**config.mk**
```make
export PLATFORM = asap7
export DESIGN_NAME = sprite_line_renderer
export DESIGN_NICKNAME = d
export VERILOG_FILES = /design/src/rtl/sprite_line_renderer_pkg.sv /design/src/rtl/sprite_line_renderer.sv
export SDC_FILE = /design/constraint.sdc
export NUM_CORES = 1
export LEC_CHECK = 0
export ABC_AREA = 1
export BUFFER_PORTS_ARGS = -buffer_cell BUFx2_ASAP7_75t_R
export CAP_MARGIN = 5
export CORE_MARGIN = 1
export CORE_UTILIZATION = 45
export CORNER = BC
export DETAILED_ROUTE_END_ITERATION = 10
export PLACE_DENSITY = 0.71
export SYNTH_ARGS = -nofsm -noshare
export SYNTH_HDL_FRONTEND = slang
export SYNTH_SLANG_ARGS = --single-unit
```
**constraint.sdc**
```tcl
# times in ps, capacitances in fF
create_clock -name clk -period 220 [get_ports clk]
set_clock_uncertainty 5 [all_clocks]
set_input_delay 44 -clock clk [delete_from_list [all_inputs] [get_ports clk]]
set_output_delay 44 -clock clk [all_outputs]
set_load 5 [all_outputs]
```
**src/rtl/sprite_line_renderer_pkg.sv**
```systemverilog
// Shared video definitions for the sprite line buffer writer.
// Line buffer geometry, sprite pixel format and renderer state encoding.
// Pixel colour extraction from a 4-plane sprite row lives here as a helper.
package sprite_line_renderer_pkg;

  localparam int LB_DEPTH    = 256;
  localparam int LB_DATA_W   = 8;
  localparam int LB_IDX_W    = $clog2(LB_DEPTH);
  localparam int PIX_PER_SPR = 8;
  localparam int SPR_PAT_W   = 4 * PIX_PER_SPR;

  localparam logic [LB_DATA_W-1:0] SPR_MARK_DEF    = 8'h10;
  localparam logic [LB_DATA_W-1:0] CLEAR_VALUE_DEF = 8'h00;

  typedef enum logic [2:0] {
    ST_IDLE,
    ST_CLEAR,
    ST_WAIT,
    ST_READ,
    ST_CHECK
  } rend_state_t;

  // Pattern is {plane3,plane2,plane1,plane0}; pixel 0 is the MSB of each plane.
  function automatic logic [3:0] pix_colour(input logic [SPR_PAT_W-1:0] pat,
                                            input logic [2:0] i);
    logic [2:0] b;
    logic [7:0] p0, p1, p2, p3;
    b  = 3'd7 - i;
    p0 = pat[7:0];
    p1 = pat[15:8];
    p2 = pat[23:16];
    p3 = pat[31:24];
    return {p3[b], p2[b], p1[b], p0[b]};
  endfunction

endpackage

```
**src/rtl/sprite_line_renderer.sv**
```systemverilog
// Sprite line writer: clears the bank under construction, then draws sprite rows with read-check-write.
// Latency: 256 cycles to clear, 2 cycles per sprite pixel (16 per unclipped row), buffer read is 1 cycle.
// Backpressure: spr_ready only in WAIT and never in a line_start cycle; a line_start drops any sprite in flight.
module sprite_line_renderer
  import sprite_line_renderer_pkg::*;
#(
  parameter logic [LB_DATA_W-1:0] CLEAR_VALUE = CLEAR_VALUE_DEF,
  parameter logic [LB_DATA_W-1:0] SPR_MARK    = SPR_MARK_DEF
) (
  input  logic                 clk,
  input  logic                 reset_n,
  input  logic                 line_start,
  output logic                 linesel,
  input  logic                 spr_valid,
  output logic                 spr_ready,
  input  logic [LB_IDX_W-1:0]  spr_x,
  input  logic [SPR_PAT_W-1:0] spr_pattern,
  output logic [LB_IDX_W-1:0]  lb_idx,
  input  logic [LB_DATA_W-1:0] lb_rddata,
  output logic [LB_DATA_W-1:0] lb_wrdata,
  output logic                 lb_wren,
  output logic                 collision,
  input  logic                 coll_clr,
  output logic                 busy
);

  rend_state_t          r_state;
  rend_state_t          w_state_nxt;
  logic [LB_IDX_W-1:0]  r_idx;
  logic [2:0]           r_i;
  logic [LB_IDX_W-1:0]  r_x;
  logic [SPR_PAT_W-1:0] r_pat;
  logic                 r_linesel;
  logic                 r_collision;

  logic [3:0]           w_colour;
  logic                 w_opaque;
  logic                 w_occupied;
  logic                 w_draw;
  logic                 w_hit;
  logic                 w_accept;
  logic [LB_IDX_W:0]    w_next_pix;
  logic                 w_last;
  logic                 w_unused_rd;

  // Only the colour nibble decides occupancy; the palette bits are ignored.
  assign w_unused_rd = ^lb_rddata[LB_DATA_W-1:4];

  assign w_colour   = pix_colour(r_pat, r_i);
  assign w_opaque   = |w_colour;
  assign w_occupied = |lb_rddata[3:0];
  assign w_draw     = (r_state == ST_CHECK) && w_opaque && !w_occupied;
  assign w_hit      = (r_state == ST_CHECK) && w_opaque && w_occupied;
  assign w_accept   = spr_valid && spr_ready;
  // Position of the following pixel; bit 8 set means it falls off the right edge.
  assign w_next_pix = {1'b0, r_x} + {6'b0, r_i} + 9'd1;
  assign w_last     = (r_i == 3'(PIX_PER_SPR - 1)) || w_next_pix[LB_IDX_W];

  assign linesel   = r_linesel;
  assign lb_idx    = r_idx;
  assign collision = r_collision;

  // State register.
  always_ff @(posedge clk or negedge reset_n) begin
    if (!reset_n) r_state <= ST_IDLE;
    else          r_state <= w_state_nxt;
  end

  // Next-state logic; line_start overrides everything and restarts the clear.
  always_comb begin
    w_state_nxt = r_state;
    if (line_start) begin
      w_state_nxt = ST_CLEAR;
    end else begin
      case (r_state)
        ST_IDLE:  w_state_nxt = ST_IDLE;
        ST_CLEAR: if (r_idx == LB_IDX_W'(LB_DEPTH - 1)) w_state_nxt = ST_WAIT;
        ST_WAIT:  if (w_accept) w_state_nxt = ST_READ;
        ST_READ:  w_state_nxt = ST_CHECK;
        ST_CHECK: w_state_nxt = w_last ? ST_WAIT : ST_READ;
        default:  w_state_nxt = ST_IDLE;
      endcase
    end
  end

  // Output decode from the registered state; the CHECK write depends on the buffer read data.
  always_comb begin
    spr_ready = (r_state == ST_WAIT) && !line_start;
    busy      = (r_state == ST_CLEAR) || (r_state == ST_READ) || (r_state == ST_CHECK);
    lb_wren   = (r_state == ST_CLEAR) || w_draw;
    lb_wrdata = '0;
    if (r_state == ST_CLEAR) lb_wrdata = CLEAR_VALUE;
    else if (w_draw)         lb_wrdata = SPR_MARK | {4'b0, w_colour};
  end

  // Address counter, sprite capture and bank select.
  always_ff @(posedge clk or negedge reset_n) begin
    if (!reset_n) begin
      r_linesel <= 1'b0;
      r_idx     <= '0;
      r_i       <= '0;
      r_x       <= '0;
      r_pat     <= '0;
    end else if (line_start) begin
      r_linesel <= !r_linesel;
      r_idx     <= '0;
    end else begin
      case (r_state)
        ST_CLEAR: r_idx <= r_idx + 8'd1;
        ST_WAIT: begin
          if (w_accept) begin
            r_x   <= spr_x;
            r_pat <= spr_pattern;
            r_i   <= '0;
            r_idx <= spr_x;
          end
        end
        ST_CHECK: begin
          r_i   <= r_i + 3'd1;
          r_idx <= w_next_pix[LB_IDX_W-1:0];
        end
        default: ;
      endcase
    end
  end

  // Sticky collision flag; a new hit wins over a clear in the same cycle.
  always_ff @(posedge clk or negedge reset_n) begin
    if (!reset_n)      r_collision <= 1'b0;
    else if (w_hit)    r_collision <= 1'b1;
    else if (coll_clr) r_collision <= 1'b0;
  end

endmodule
```
==> results.txt, run 1 <==
* Status: finished with violations
* Violated checks: negative setup slack
- Setup violations remaining at the end of the flow were counted as 7.
- Across the run, the number of max-cap violations was 0.
* Part of the Yosys area used for sequential elements: 40.9%
* M3 usage: 15.3%
* # clock sinks: 56
- The worst setup path is of the flop to output pin kind.
- The worst hold path passes through 2 cells.
- Clock buffer depth: 2
* Gate Count Post-Synth: roughly 380
* Routed WL per cell: between 1.5 and 2 um
* Count of filler cells inserted in the layout: between 600 and 700
- Clock transition time at the flip-flop clock pins of the worst setup and hold paths: ~24 ps
* Post-route cell area: 67.5 um^2
- The endpoint identified for the worst register-to-register timing path is collision$_DFFE_PN0P_.
- Detailed routing inserted a total of 3762 vias.
- Commonest cells in the synthesized netlist: NOR2x1_ASAP7_75t_R (93), DFFASRHQNx1_ASAP7_75t_R (56), AO21x1_ASAP7_75t_R (51), OAI21x1_ASAP7_75t_R (35), INVx1_ASAP7_75t_R (31)
- The first routing iteration left 45 violations.
- Timing analysis after detailed placement gives a worst setup slack of -40.0 ps.
- Setup WS post-layout: -81.7 ps
* Minimum clock period after layout: 302 ps
- Entering global routing, the biggest net connects 31 pins.
- In the routed layout, each cell is associated on average with a via count of between 5 and 6.
- For this run, the top clock speed supported by timing is 3310 MHz.
- The worst setup path is launched from a flop.
- After detailed placement, the design holds a cell count of ~600.
- In this run the count of I/O pins placed on the die edge is 74.
* Hold Violations, Final: 0
* Seq cells post-synth: 56
- The detail route stage leaves a number of antenna-violating nets equal to 0.
- Post-synth top area share: between 40% and 50%
- The worst hold path begins at spr_pattern[8].
* FF/Latch Area: around 21 um^2
* Data required time of the critical path: between 150 and 200 ps
- Slew Limit Fails: 0
- STA puts the critical path data arrival time at about 250 ps.
- After global routing, the most crowded layer is M2.
- M2 layer usage reported by global route: between 10% and 20%
- Worst vdd rail ir drop: 14400 uV
- Final estimated routing congestion in global placement: 0.556
- In this run the horizontal extent of the chip is ~13 um.
- Async S/R FF share, synth: between 90% and 100%
- Most common flop cell mapped by yosys: DFFASRHQNx1_ASAP7_75t_R
* Die outline area: between 150 and 200 um^2
* Placement Rows: 39
* Number of buffers created by CTS: 5
* Input/output buffers: between 60 and 70
- First-pass GRT wire length: about 1700 um
- Area Growth Syn to Fin: 30.1%
- The worst pin sits at a relative slew slack of about four fifths.
- The repair_antennas step left the layout with diodes totalling 0.
* Tot GR Track Use: slightly below 8%
- Once detailed placement completed, the half-perimeter wirelength came to roughly 790 um.
- Tightest Pin Transition: about 65 ps
- Cells on worst reg2reg path: 11
* Pre-antenna DRT Iters: 3
- The startpoint identified for the worst register-to-register timing path is r_i[0]$_DFFE_PN0P_.
* Multi-input gate area: 27.3 um^2
- Post-synth top area cell: DFFASRHQNx1_ASAP7_75t_R
- Post-synthesis instance area: 51.9 um^2
- H-tree levels: 2
- In this run the power density over the cells is 36800 nW/um^2.
* Fraction of the cycle the final worst path needs: 137%
- The total overflow left after global routing is 0.
- For this run, design rule violations remaining after detail routing come to 0.
* Count leader, synth: NOR2x1_ASAP7_75t_R
* Post-layout nets: approximately 610
* Maximum fanout along the worst path: 7
- Clk root buf: BUFx4_ASAP7_75t_R
* Detailed-route wire length: approximately 1000 um
- Via count of the first global-routing pass: ~3600
- Tightest Hold Check Type: input port to flop
- CTS tree: built
- For the worst-skew pair, the clock arrives at the later sink with an insertion delay of ~45 ps.
- Kind of end point of the critical path: output pin
- The synthesized netlist contains 36 unique library cells.
- Unrepaired setup endpoints after global routing: true
- In this run the static leakage power is about 37 nW.
- End point of the most critical hold path: r_pat[8]$_DFFE_PN0P_
- Area of the core: around 110 um^2
- Hold is met by ~3.0 ps.
* Layout cell share with drive strength beyond 1: about a third
* Largest cells by area after synthesis: DFFASRHQNx1_ASAP7_75t_R (41%), NOR2x1_ASAP7_75t_R (16%), AO21x1_ASAP7_75t_R (8.6%)
- Vertical extent of the die: about 13 um
- Global routing used 2.17% of the available M4 tracks.
- Post-synthesis area per instance: around 0.14 um^2
* Starting Density: 46.1%
- Reg2Reg Setup Slack: 4 ps
- Yosys warning total: 1
* Non-Filler Instances: roughly 630
- Post-detailed-placement cell area: 63.6 um^2
==> cells by family (layout without fill, tap and decap cells) <==
kind of cell    Yosys count  in the layout  share of synthesized area, %
simple gates            147            147                          26.8
compound gates          110            110                          21.9
flops                    56             56                          40.9
buf+inv                  55            174                          7.67
xor+xnor                  7              7                          2.16
other cells               2             59                         0.169
fa+ha+maj                 1              1                         0.393
==> where the power goes <==
part           internal, mW  leakage, nW  switching (mW)
sequential            0.623         6.50           0.168
combinational         0.747         29.6           0.731
clock                0.0959        0.685           0.117
total                  1.47         36.7            1.02
==> timing repair <==
| action | in CTS | in global routing |
|---|---|---|
| setup endpoints to repair | 9 | 12 |
| endpoints found under the hold margin | 12 | 0 |
| setup buffers | 10 | 10 |
| pin swaps | 5 | 7 |
| resized for setup | 17 | 9 |
| gates cloned | 0 | 1 |
| hold buffers | 1 | 0 |
==> worst max-delay path, stage by stage (launching register included) <==
cell and delay [ps]:
DFFASRHQNx1_ASAP7_75t_R 48, BUFx6f_ASAP7_75t_R 22, BUFx6f_ASAP7_75t_R 17, NOR2x1_ASAP7_75t_R 10, OAI21x1_ASAP7_75t_R 11, AOI21x1_ASAP7_75t_R 13
NOR2x2_ASAP7_75t_R 11, NAND2x1_ASAP7_75t_R 9, OAI21x1_ASAP7_75t_R 16, BUFx3_ASAP7_75t_R 17, NOR3x1_ASAP7_75t_R 10, BUFx3_ASAP7_75t_R 22
==> stage by stage <==
step	setup TNS (ps)	util, %	total power, mW
after floorplan	-203	-	1.84
after global placement	-206	56.5	2.15
after detailed placement	-229	56.5	2.17
after CTS	-473	58.6	2.41
after global routing	-553	60.0	2.58
final	-480	60.0	2.48
==> layout by cell type (no fill, tap or decap), types with 2 or more instances in the layout <==
master                   synthesis  routed
AND2x2_ASAP7_75t_R               8       8
AND3x1_ASAP7_75t_R               7       5
AND3x4_ASAP7_75t_R               0       2
AO21x1_ASAP7_75t_R              51      51
AO22x1_ASAP7_75t_R               2       2
AOI21x1_ASAP7_75t_R             13      13
BUFx2_ASAP7_75t_R                8      59
BUFx3_ASAP7_75t_R                2      60
BUFx4_ASAP7_75t_R                0       5
BUFx6f_ASAP7_75t_R               6      12
BUFx8_ASAP7_75t_R                0       2
DFFASRHQNx1_ASAP7_75t_R         56      56
INVx1_ASAP7_75t_R               31      29
INVx2_ASAP7_75t_R                1       3
INVx4_ASAP7_75t_R                1       2
NAND2x1_ASAP7_75t_R             18      15
NAND2x2_ASAP7_75t_R              3       6
NAND3x1_ASAP7_75t_R              2       2
NOR2x1_ASAP7_75t_R              93      89
NOR2x2_ASAP7_75t_R               7      11
NOR3x1_ASAP7_75t_R               4       4
OA21x2_ASAP7_75t_R               5       5
OAI21x1_ASAP7_75t_R             35      35
OR2x2_ASAP7_75t_R                3       3
TIEHIx1_ASAP7_75t_R              1      56
TIELOx1_ASAP7_75t_R              1       3
XNOR2x2_ASAP7_75t_R              2       2
XOR2x2_ASAP7_75t_R               5       5
==> sequential cells by signal, summed over array words and instances, names as in the netlist <==
signal / flops
collision: 1
lb_idx: 8
linesel: 1
r_i: 3
r_pat: 32
r_state: 3
r_x: 8
==> per-layer routing <==
layer	vias to the layer above	wire [um]
M1	1500	-
M3	201	488
M7	-	0
M5	0	54
M4	50	88
M6	0	0
M2	2011	396
==> final cells by class <==
cell class,count,share of cell area (%)
inverter,34,2.48
clock buffer,7,1.27
tie,59,3.82
timing repair buffer,132,17.1
sequential,56,31.4
timing repair inverter,1,0.130
tap,78,3.37
multi-input combinational,265,40.4
==> worst max-delay path by stage <==
stage / from / endpoint / slack, ps / cells past startpoint
CTS: r_i[0]$_DFFE_PN0P_ / lb_wren / -79 / 11
global placement: r_i[0]$_DFFE_PN0P_ / lb_wrdata[2] / -36 / 10
global route: r_i[0]$_DFFE_PN0P_ / lb_wrdata[2] / -92 / 11
finish: r_i[0]$_DFFE_PN0P_ / lb_wrdata[2] / -82 / 11
floorplan: r_i[0]$_DFFE_PN0P_ / lb_wrdata[0] / -35 / 9
detailed placement: r_i[0]$_DFFE_PN0P_ / lb_wrdata[2] / -40 / 10
(Power assumes the default switching activity.)
==> run 2: changes to the inputs <==
CORE_UTILIZATION = 50   (was 45)
PLACE_DENSITY = 0.77   (was 0.71)
==> run 2 against run 1 <==
Effect of this change:
- the run ends with negative hold slack, negative setup slack unresolved
- utilization up 12 points
- critical path depth unchanged
- register-to-register slack worse by 38 ps
- sequential cell count unchanged
- sequential power up 0.5%
- non-clock buffer count up 50
- total power up 3.7%
- combinational power up 6%
- clock-buffer cell count down 1
- global-route usage up 0.61 points
- worst hold slack worse by 8.6 ps
- clock power down 2%
==> results.txt, run 2 (synthesis gave the netlist of run 1 again) <==
- Clock transition time at the flip-flop clock pins of the worst setup and hold paths: 44 ps (+20 ps)
- By instance count, the cell type seen most on the critical path is OAI21x1_ASAP7_75t_R.
- The maximum number of pins on one net before global-route repair came to 57 (+84%).
* Max Cap Viol: 0 (unchanged)
* Top library cells by usage in the layout, fill and taps aside: BUFx2_ASAP7_75t_R (94), NOR2x1_ASAP7_75t_R (88), BUFx3_ASAP7_75t_R (65)
- Clock Power Share: 8.1% (-0.5 points)
- The detailed-route DRC error count was 0 (unchanged).
- Tightest hold margin: -5.61 ps (-8.64 ps)
* Kind of end point of the critical path: output pin
- The first-pass GRT wire length was 1690 um (+0.41%).
- On the critical path the largest part of the delay comes from buffers and inverters.
* Cell internal pwr: 1.51 mW (+2.9%)
- The clock insertion delay at the later pin of the skew report was 48 ps (+3 ps).
- The largest fanout of any net on the critical path is 7 (unchanged).
- Static Leakage: 42.8 nW (+17%)
- The final cycle utilization of the critical path was 140% (+3.1 points).
* Net switching power of the design: 1.07 mW (+4.9%)
- Tot GR Track Use: 8.55% (+0.61 points)
- Pwr dens: 35200 nW/um^2 (-4.2%)
* Switching power share of the total: 41.4% (+0.46 points)
- Post-route ant nets: 0 (unchanged)
* Crit path cell chain: BUFx6f > BUFx12f > NOR2x1 > OAI21x1 > AOI21x1 > NOR2x1 > NAND2x1 > OAI21x1 > BUFx3 > OAI21x1 > BUFx3
- The internal reg-to-reg setup slack came to -34 ps (-38 ps).
- The number of port buffers is 66 (unchanged).
* Sequential group share of total power: 30.9% (-1.0 points)
* Post-layout nets: 659 (+8.4%)
- Worst vdd rail ir drop: 10500 uV (-27%)
- Pre-antenna DRT Iters: 4 (+1)
- The number of buffers created by CTS came to 5 (unchanged).
* Post-detailed-placement cell area: 64.0 um^2 (+0.50%)
- Via count of the first global-routing pass: 3749 (+3.0%)
- Comb pwr share: 61.1% (+1.5 points)
- Detailed-route wire length: 1130 um (+9.8%)
- Unrepaired setup endpoints after global routing: true
- The required arrival time at the worst endpoint came to 171 ps (about the same).
* Critical path buffer and inverter count: 4 (unchanged)
* Area of the core: 101 um^2 (-9.9%)
* Remaining global-route overflow: 0 (unchanged)
- The max-slew headroom at the worst pin was 58.3% (-21 points).
- The core occupancy in the finished layout came to 72.1% (+12 points).
- Tightest Pin Transition: 134 ps (+68.6 ps)
- Die outline area: 149 um^2 (-8.5%)
- Placement Rows: 37 (-5.1%)
- Violated checks: negative hold slack, negative setup slack
- The clock net sink count was 56 (unchanged).
- The width of the die was 12.2 um (-4.3%).
* Setup WS post-layout: -88.5 ps (-6.78 ps)
* Startpoint types: flop
- On the critical path, the stage with the largest delay is an instance of DFFASRHQNx1_ASAP7_75t_R.
- Endpoint of the lowest-slack register-to-register path: lb_idx[7]$_DFFE_PN0P_
- Register with the highest flop count: r_pat
- The flip-flop count of the largest register, all copies and words added is 32 (unchanged).
- The number of top-level design ports is 74 (unchanged).
- The number of antenna repair diodes came to 0 (unchanged).
* Cells on worst reg2reg path: 12 (+1)
- The cell area after layout is 73.1 um^2 (+8.3%).
- From synthesis to final layout, the design area changed by 40.9%.
- The longest individual stage delay on the worst path was 50 ps (+2 ps).
* Critical path type: flop to output pin
- The fraction of final layout cells with drive strength greater than 1 is 39.4% (+5.7 points).
- The number of endpoints failing setup at the final stage came to 17 (+10).
* Vertical extent of the die: 12.2 um (-4.3%)
- The number of slew-limit violations in the final report came to 0 (unchanged).
- Routed vias/inst: 6.02 (+1.2%)
- The clock period minus final worst setup slack is 309 ps (+6.78 ps).
- The maximum level of the CTS H-tree came to 2 (unchanged).
- Fmax: 3240 MHz (-2.2%)
- Number of vias in the routed layout: 4096 (+8.9%)
- Clk root buf: BUFx2_ASAP7_75t_R
- Routed WL per cell: 1.66 um (+2.1%)
* Starting Density: 51.2% (+5.1 points)
- Count of filler cells inserted in the layout: 491 (-19%)
* Most common cell after layout, fill and taps aside: BUFx2_ASAP7_75t_R
* Status: finished with violations
- The endpoint arrival time on the critical path was 260 ps (+7 ps).
* Number of violations reported at the end of detailed-routing iteration 0: 66 (+47%)
- Final estimated routing congestion in global placement: 0.554 (-0.47%)
- The post-detailed-placement half-perimeter wirelength was 755 um (-4.4%).
- Clock buffer depth: 2 (unchanged)
- CTS tree: built
- Hold Violations, Final: 7 (+7)
* Tightest Hold Check Type: input port to async pin
- Reg2Reg Launch Point: r_i[0]$_DFFE_PN0P_
==> run 2: changes by cell type in the layout (fill, tap and decap cells not counted), sizes merged <==
cell  before  now
BUF      139  188
INV       35   37
NOR2     100  101
==> run 2: metal layers <==
metal / part of all wire [%] / wire [um] / global-route usage [%] / vias up
M7: 0 / 0 / 0 / -
M6: 0 / 0 / 0 / 0
M5: 3.9 / 44 / 2.93 / 0
M4: 10 / 115 / 2.27 / 49
M3: 52 / 582 / 17.3 / 273
M2: 34 / 386 / 19.3 / 2170
M1: - / - / - / 1604
==> run 2: worst max-delay path by stage <==
stage	startpoint	to	slack (ps)	cells after the start
floorplan	r_i[0]$_DFFE_PN0P_	lb_wrdata[0]	-35	9
global placement	r_i[0]$_DFFE_PN0P_	lb_wrdata[1]	-32	10
detailed placement	r_i[0]$_DFFE_PN0P_	lb_wrdata[2]	-33	10
CTS	r_i[0]$_DFFE_PN0P_	lb_wrdata[2]	-78	11
global route	r_i[0]$_DFFE_PN0P_	lb_wrdata[1]	-97	11
finish	r_i[0]$_DFFE_PN0P_	lb_wren	-89	11
==> run 2: cell type report <==
cell class,count,area (um^2),share of cell area [%]
clock buffers,6,0.598,0.817
repair inverters,1,0.102,0.140
clock inverters,2,0.204,0.279
flip-flops and latches,56,21.2,29.0
inverters,34,1.71,2.33
multi-input cells,266,27.3,37.4
repair buffers,182,17.2,23.5
tie cells,59,2.58,3.53
well taps,74,2.16,2.95
==> run 2: what timing repair did <==
action / CTS / global route
hold endpoints to repair: 0 / 30
pin swaps: 7 / 18
gates cloned: 0 / 8
resized for setup: 24 / 28
hold buffers: 0 / 30
setup buffers: 12 / 21
setup endpoints to repair: 13 / 52
==> run 2: worst register-to-register path, stage delays in order, from the launching register on <==
cell	delay (ps)
DFFASRHQNx1_ASAP7_75t_R	50
BUFx6f_ASAP7_75t_R	23
BUFx12f_ASAP7_75t_R	18
BUFx6f_ASAP7_75t_R	13
BUFx6f_ASAP7_75t_R	13
NAND2x2_ASAP7_75t_R	10
FAx1_ASAP7_75t_R	22
OAI21x1_ASAP7_75t_R	20
NAND3x1_ASAP7_75t_R	17
AND2x2_ASAP7_75t_R	22
NOR2x1_ASAP7_75t_R	10
OAI21x1_ASAP7_75t_R	8
NAND2x1_ASAP7_75t_R	9
==> run 2: power by group through the flow <==
stage / sequential (mW) / combinational (mW) / clock (mW)
after detailed placement: 0.796 / 1.38 / 0
final: 0.795 / 1.57 / 0.208
after floorplan: 0.802 / 1.03 / 0
after global placement: 0.795 / 1.36 / 0
after global routing: 0.806 / 1.64 / 0.217
after CTS: 0.792 / 1.44 / 0.206
==> run 2: through the flow <==
step                      setup TNS, ps  cells  total power [mW]  worst slack (ps)
final                              -656    680              2.58             -88.5
after global routing               -794    680              2.66             -96.6
after CTS                          -499    622              2.44             -77.7
after detailed placement           -206    602              2.18             -33.1
after global placement             -189    602              2.16             -31.5
after floorplan                    -203    435              1.84             -35.3
==> run 3: changes to the inputs <==
ABC_AREA = 0   (was 1)
==> run 3 against run 2 <==
Effect of this change:
- synthesized cell count is 4.2% lower
- worst hold slack better by 9.6 ps
- die area decreased by 1.8%
- fmax increased by 0.76%
- setup slack better by 2.3 ps
- total power decreased by 43%
- largest cell class unchanged
- sequential power is 29% lower
- the flow finishes with violations (negative setup slack)
- final cell count is 9.0% lower
- routed wire length fell by 4.7%
- critical path type unchanged
- largest power group unchanged
==> results.txt, run 3 <==
- The leakage component of the power was 37.2 nW (-13%).
- CTS placed an instance of BUFx2_ASAP7_75t_R at the clock tree root.
* Max Cap Viol: 0 (unchanged)
- Most common flop cell mapped by yosys: DFFASRHQNx1_ASAP7_75t_R
* Starting Density: 50.6% (-0.55 points)
- Input/output buffers: 66 (unchanged)
* Layout cell share with drive strength beyond 1: 44.0% (+4.6 points)
- The library cell used most frequently in the layout, excluding fill and tap cells, is BUFx2_ASAP7_75t_R.
- The largest fanout of any net on the critical path came to 8 (+1).
- The final reports fail on negative setup slack.
- The synthesized flop and latch total was 56 (unchanged).
- Hold Violations, Final: 0 (-7)
* Post-route ant nets: 0 (unchanged)
- The endpoint arrival time on the critical path was 257 ps (-2 ps).
- Post-layout nets: 598 (-9.3%)
* Residual DRC: 0 (unchanged)
* H-tree levels: 2 (unchanged)
- The die height came to 12.1 um (-0.89%).
* Ports: 74 (unchanged)
* Post-synthesis instance area: 50.8 um^2 (-2.1%)
- Simple-gate share of the synthesized area: 21.7% (-5.0 points)
* Async S/R FF share, synth: 100% (unchanged)
* Clock buffer depth: 2 (unchanged)
* Critical path origin: r_i[0]$_DFFE_PN0P_
- Critical path type: flop to output pin
- Post-detailed-placement cell area: 61.6 um^2 (-3.7%)
- The final cycle utilization of the critical path is 139% (-1.1 points).
- The number of endpoints failing setup at the final stage was 14 (-3).
- The run finished, with violations left.
- Maximum number of pins on one net before global-route repair: 32 (-44%)
- Die outline area: 146 um^2 (-1.8%)
* Final estimated routing congestion in global placement: 0.564 (+1.8%)
* Part of the Yosys area used for sequential elements: 41.8% (+0.89 points)
* Kind of end point of the critical path: output pin
- Placement Rows: 37 (unchanged)
- The measured slew at the worst slew-check pin was 93.2 ps (-40.3 ps).
- Endpoint of the lowest-slack register-to-register path: lb_idx[6]$_DFFE_PN0P_
* Post-synthesis share of cell area spent on xor and xnor gates: 2.87% (+0.71 points)
* CTS tree: built
- Top library cells by usage in the layout, fill and taps aside: BUFx2_ASAP7_75t_R (83), DFFASRHQNx1_ASAP7_75t_R (56), TIEHIx1_ASAP7_75t_R (56)
- The clock insertion delay at the later pin of the skew report came to 48 ps (about the same).
- Setup WS post-layout: -86.2 ps (+2.32 ps)
* Detailed-route wire length: 1080 um (-4.7%)
- Register with the highest flop count: r_pat
- # clock sinks: 56 (unchanged)
- Yosys attributes the largest share of cell area to DFFASRHQNx1_ASAP7_75t_R (42%), AO21x1_ASAP7_75t_R (9.0%), AND2x2_ASAP7_75t_R (5.0%).
- Reg2Reg Setup Slack: -18 ps (+16 ps)
* Pwr dens: 22200 nW/um^2 (-37%)
* Post-synth top area cell: DFFASRHQNx1_ASAP7_75t_R
- In this run the critical register-to-register path is launched from r_i[1]$_DFFE_PN0P_.
- The worst hold path belongs to the class input port to flop.
- The instance count of the mapped netlist was 362 (-4.2%).
* Number of violations reported at the end of detailed-routing iteration 0: 93 (+41%)
- Flip-flop count of the largest register after layout: 32 (unchanged)
- Post-route cell area: 66.3 um^2 (-9.3%)
- Share of the synthesized area in compound gates (AO/OA/AOI/OAI): 23.8% (+1.9 points)
- Number of antenna repair diodes: 0 (unchanged)
- The synthesized-area fraction occupied by adder cells came to 0.660% (+0.27 points).
- Remaining global-route overflow: 0 (unchanged)
* Post-synthesis area per instance: 0.140 um^2 (+2.2%)
* Unrepaired setup endpoints after global routing: true
- The number of slew-limit violations in the final report came to 0 (unchanged).
- The first-pass GRT wire length was 1750 um (+3.1%).
- Via count of the first global-routing pass: 3824 (+2.0%)
- The clock period minus final worst setup slack is 306 ps (-2.32 ps).
* Commonest cells in the synthesized netlist: DFFASRHQNx1_ASAP7_75t_R (56), AO21x1_ASAP7_75t_R (52), INVx1_ASAP7_75t_R (37), AND2x2_ASAP7_75t_R (29), NOR2x1_ASAP7_75t_R (28)
* Cells on worst reg2reg path: 8 (-4)
* Capture point of the critical path: lb_wrdata[0]
* Count of filler cells inserted in the layout: 534 (+8.8%)
- Tot GR Track Use: 9.01% (+0.47 points)
* Max-slew headroom at the worst pin: 70.9% (+13 points)
* Pre-antenna DRT Iters: 4 (unchanged)
* Worst vdd rail ir drop: 6830 uV (-35%)
- Fmax: 3270 MHz (+0.76%)
- The worst setup path is launched from a flop.
* Horizontal die dimension: 12.1 um (-0.89%)
- The final total negative setup slack is -510 ps (+146 ps).
* Routed vias/inst: 6.49 (+7.7%)
- Post-synth top area share: 41.8% (+0.89 points)
- The clock transition at the registers of the reported paths came to 42 ps (-2 ps).
- The per-cell routed wire length came to 1.74 um (+4.7%).
- By area, the combinational part of the netlist is dominated by compound AO/OA/AOI/OAI gates.
- The required arrival time at the worst endpoint is 171 ps (about the same).
- The total number of yosys warnings is 1 (unchanged).
- The post-detailed-placement half-perimeter wirelength came to 781 um (+3.5%).
- In the post-synthesis netlist, the cell with the most instances is DFFASRHQNx1_ASAP7_75t_R.
- Number of vias in the routed layout: 4016 (-2.0%)
* Number of buffers created by CTS: 5 (unchanged)
- The post-synthesis cell type count is 43 (+19%).
- The area of the core is 100 um^2 (-1.1%).
- Relative to the synthesized area, the layout overhead comes to 30.6%.
-- run 3: final cells by class --
class	instances	area, um^2	area share, %
Sequential cell	56	21.2	32.0
Timing Repair Buffer	141	12.1	18.2
Multi-Input combinational cell	238	25.3	38.1
Tie cell	59	2.58	3.89
Clock inverter	3	0.539	0.813
Clock buffer	5	0.365	0.550
Inverter	43	2.06	3.10
Tap cell	74	2.16	3.25
-- run 3: kinds of logic after synthesis --
| kind of cell | after synthesis |
|---|---|
| AND/OR/NAND/NOR | 117 |
| AO/OA/AOI/OAI | 110 |
| buffers and inverters | 66 |
| flip-flops | 56 |
| XOR/XNOR | 9 |
| adder cells (fa/ha/maj) | 2 |
| other | 2 |
-- run 3: critical path, stage by stage (launching register included) --
cell and delay, ps:
DFFASRHQNx1_ASAP7_75t_R 58, BUFx6f_ASAP7_75t_R 21, NAND2x1_ASAP7_75t_R 6, OA211x2_ASAP7_75t_R 27, OR3x1_ASAP7_75t_R 24, AO22x2_ASAP7_75t_R 26
OA221x2_ASAP7_75t_R 30, BUFx6f_ASAP7_75t_R 15
-- run 3: worst min-delay path by stage --
| stage | from | end | slack [ps] | cells past startpoint |
|---|---|---|---|---|
| 2_1_floorplan | reset_n | collision$_DFFE_PN0P_ | 22 | 0 |
| 3_3_place_gp | r_pat[16]$_DFFE_PN0P_ | r_pat[16]$_DFFE_PN0P_ | 42 | 2 |
| 3_5_place_dp | r_pat[21]$_DFFE_PN0P_ | r_pat[21]$_DFFE_PN0P_ | 43 | 2 |
| 4_1_cts | spr_pattern[6] | r_pat[6]$_DFFE_PN0P_ | 0.02 | 2 |
| 5_1_grt | spr_x[5] | r_x[5]$_DFFE_PN0P_ | 0.6 | 2 |
| 6_report | spr_x[0] | r_x[0]$_DFFE_PN0P_ | 4 | 2 |
-- run 3: what timing repair did --
item | 4_1_cts | 5_1_grt
pin swaps | 23 | 13
gates cloned | 3 | 0
endpoints found under the hold margin | 14 | 10
hold buffers | 8 | 10
setup buffers | 11 | 4
setup endpoints to repair | 13 | 31
resized for setup | 34 | 5
-- run 3: power by group --
part           internal, mW  switching (mW)  leakage, nW
Sequential            0.480          0.0874         6.30
Clock                0.0463           0.142        0.480
Combinational         0.408           0.311         30.4
Total                 0.934           0.541         37.2
-- run 3: layer usage --
metal	GRT usage, %	vias to the layer above	routed length, um
M1	-	1544	-
M2	20.1	2156	382
M3	18.8	274	536
M4	2.40	42	109
M5	2.74	0	47
M6	0	0	0
M7	0	-	0
-- run 3: per-stage QoR --
| step | power [mW] | std cells | worst slack [ps] | hold WS, ps | util [%] |
|---|---|---|---|---|---|
| floorplan | 1.11 | 419 | -19.8 | 22.1 | - |
| global placement | 1.25 | 577 | -32.0 | 42.4 | 61.4 |
| detailed placement | 1.26 | 577 | -31.9 | 42.5 | 61.4 |
| CTS | 1.47 | 607 | -85.1 | 0.0161 | 65.0 |
| global route | 1.52 | 619 | -92.9 | 0.621 | 66.1 |
| finish | 1.47 | 619 | -86.2 | 4.03 | 66.1 |
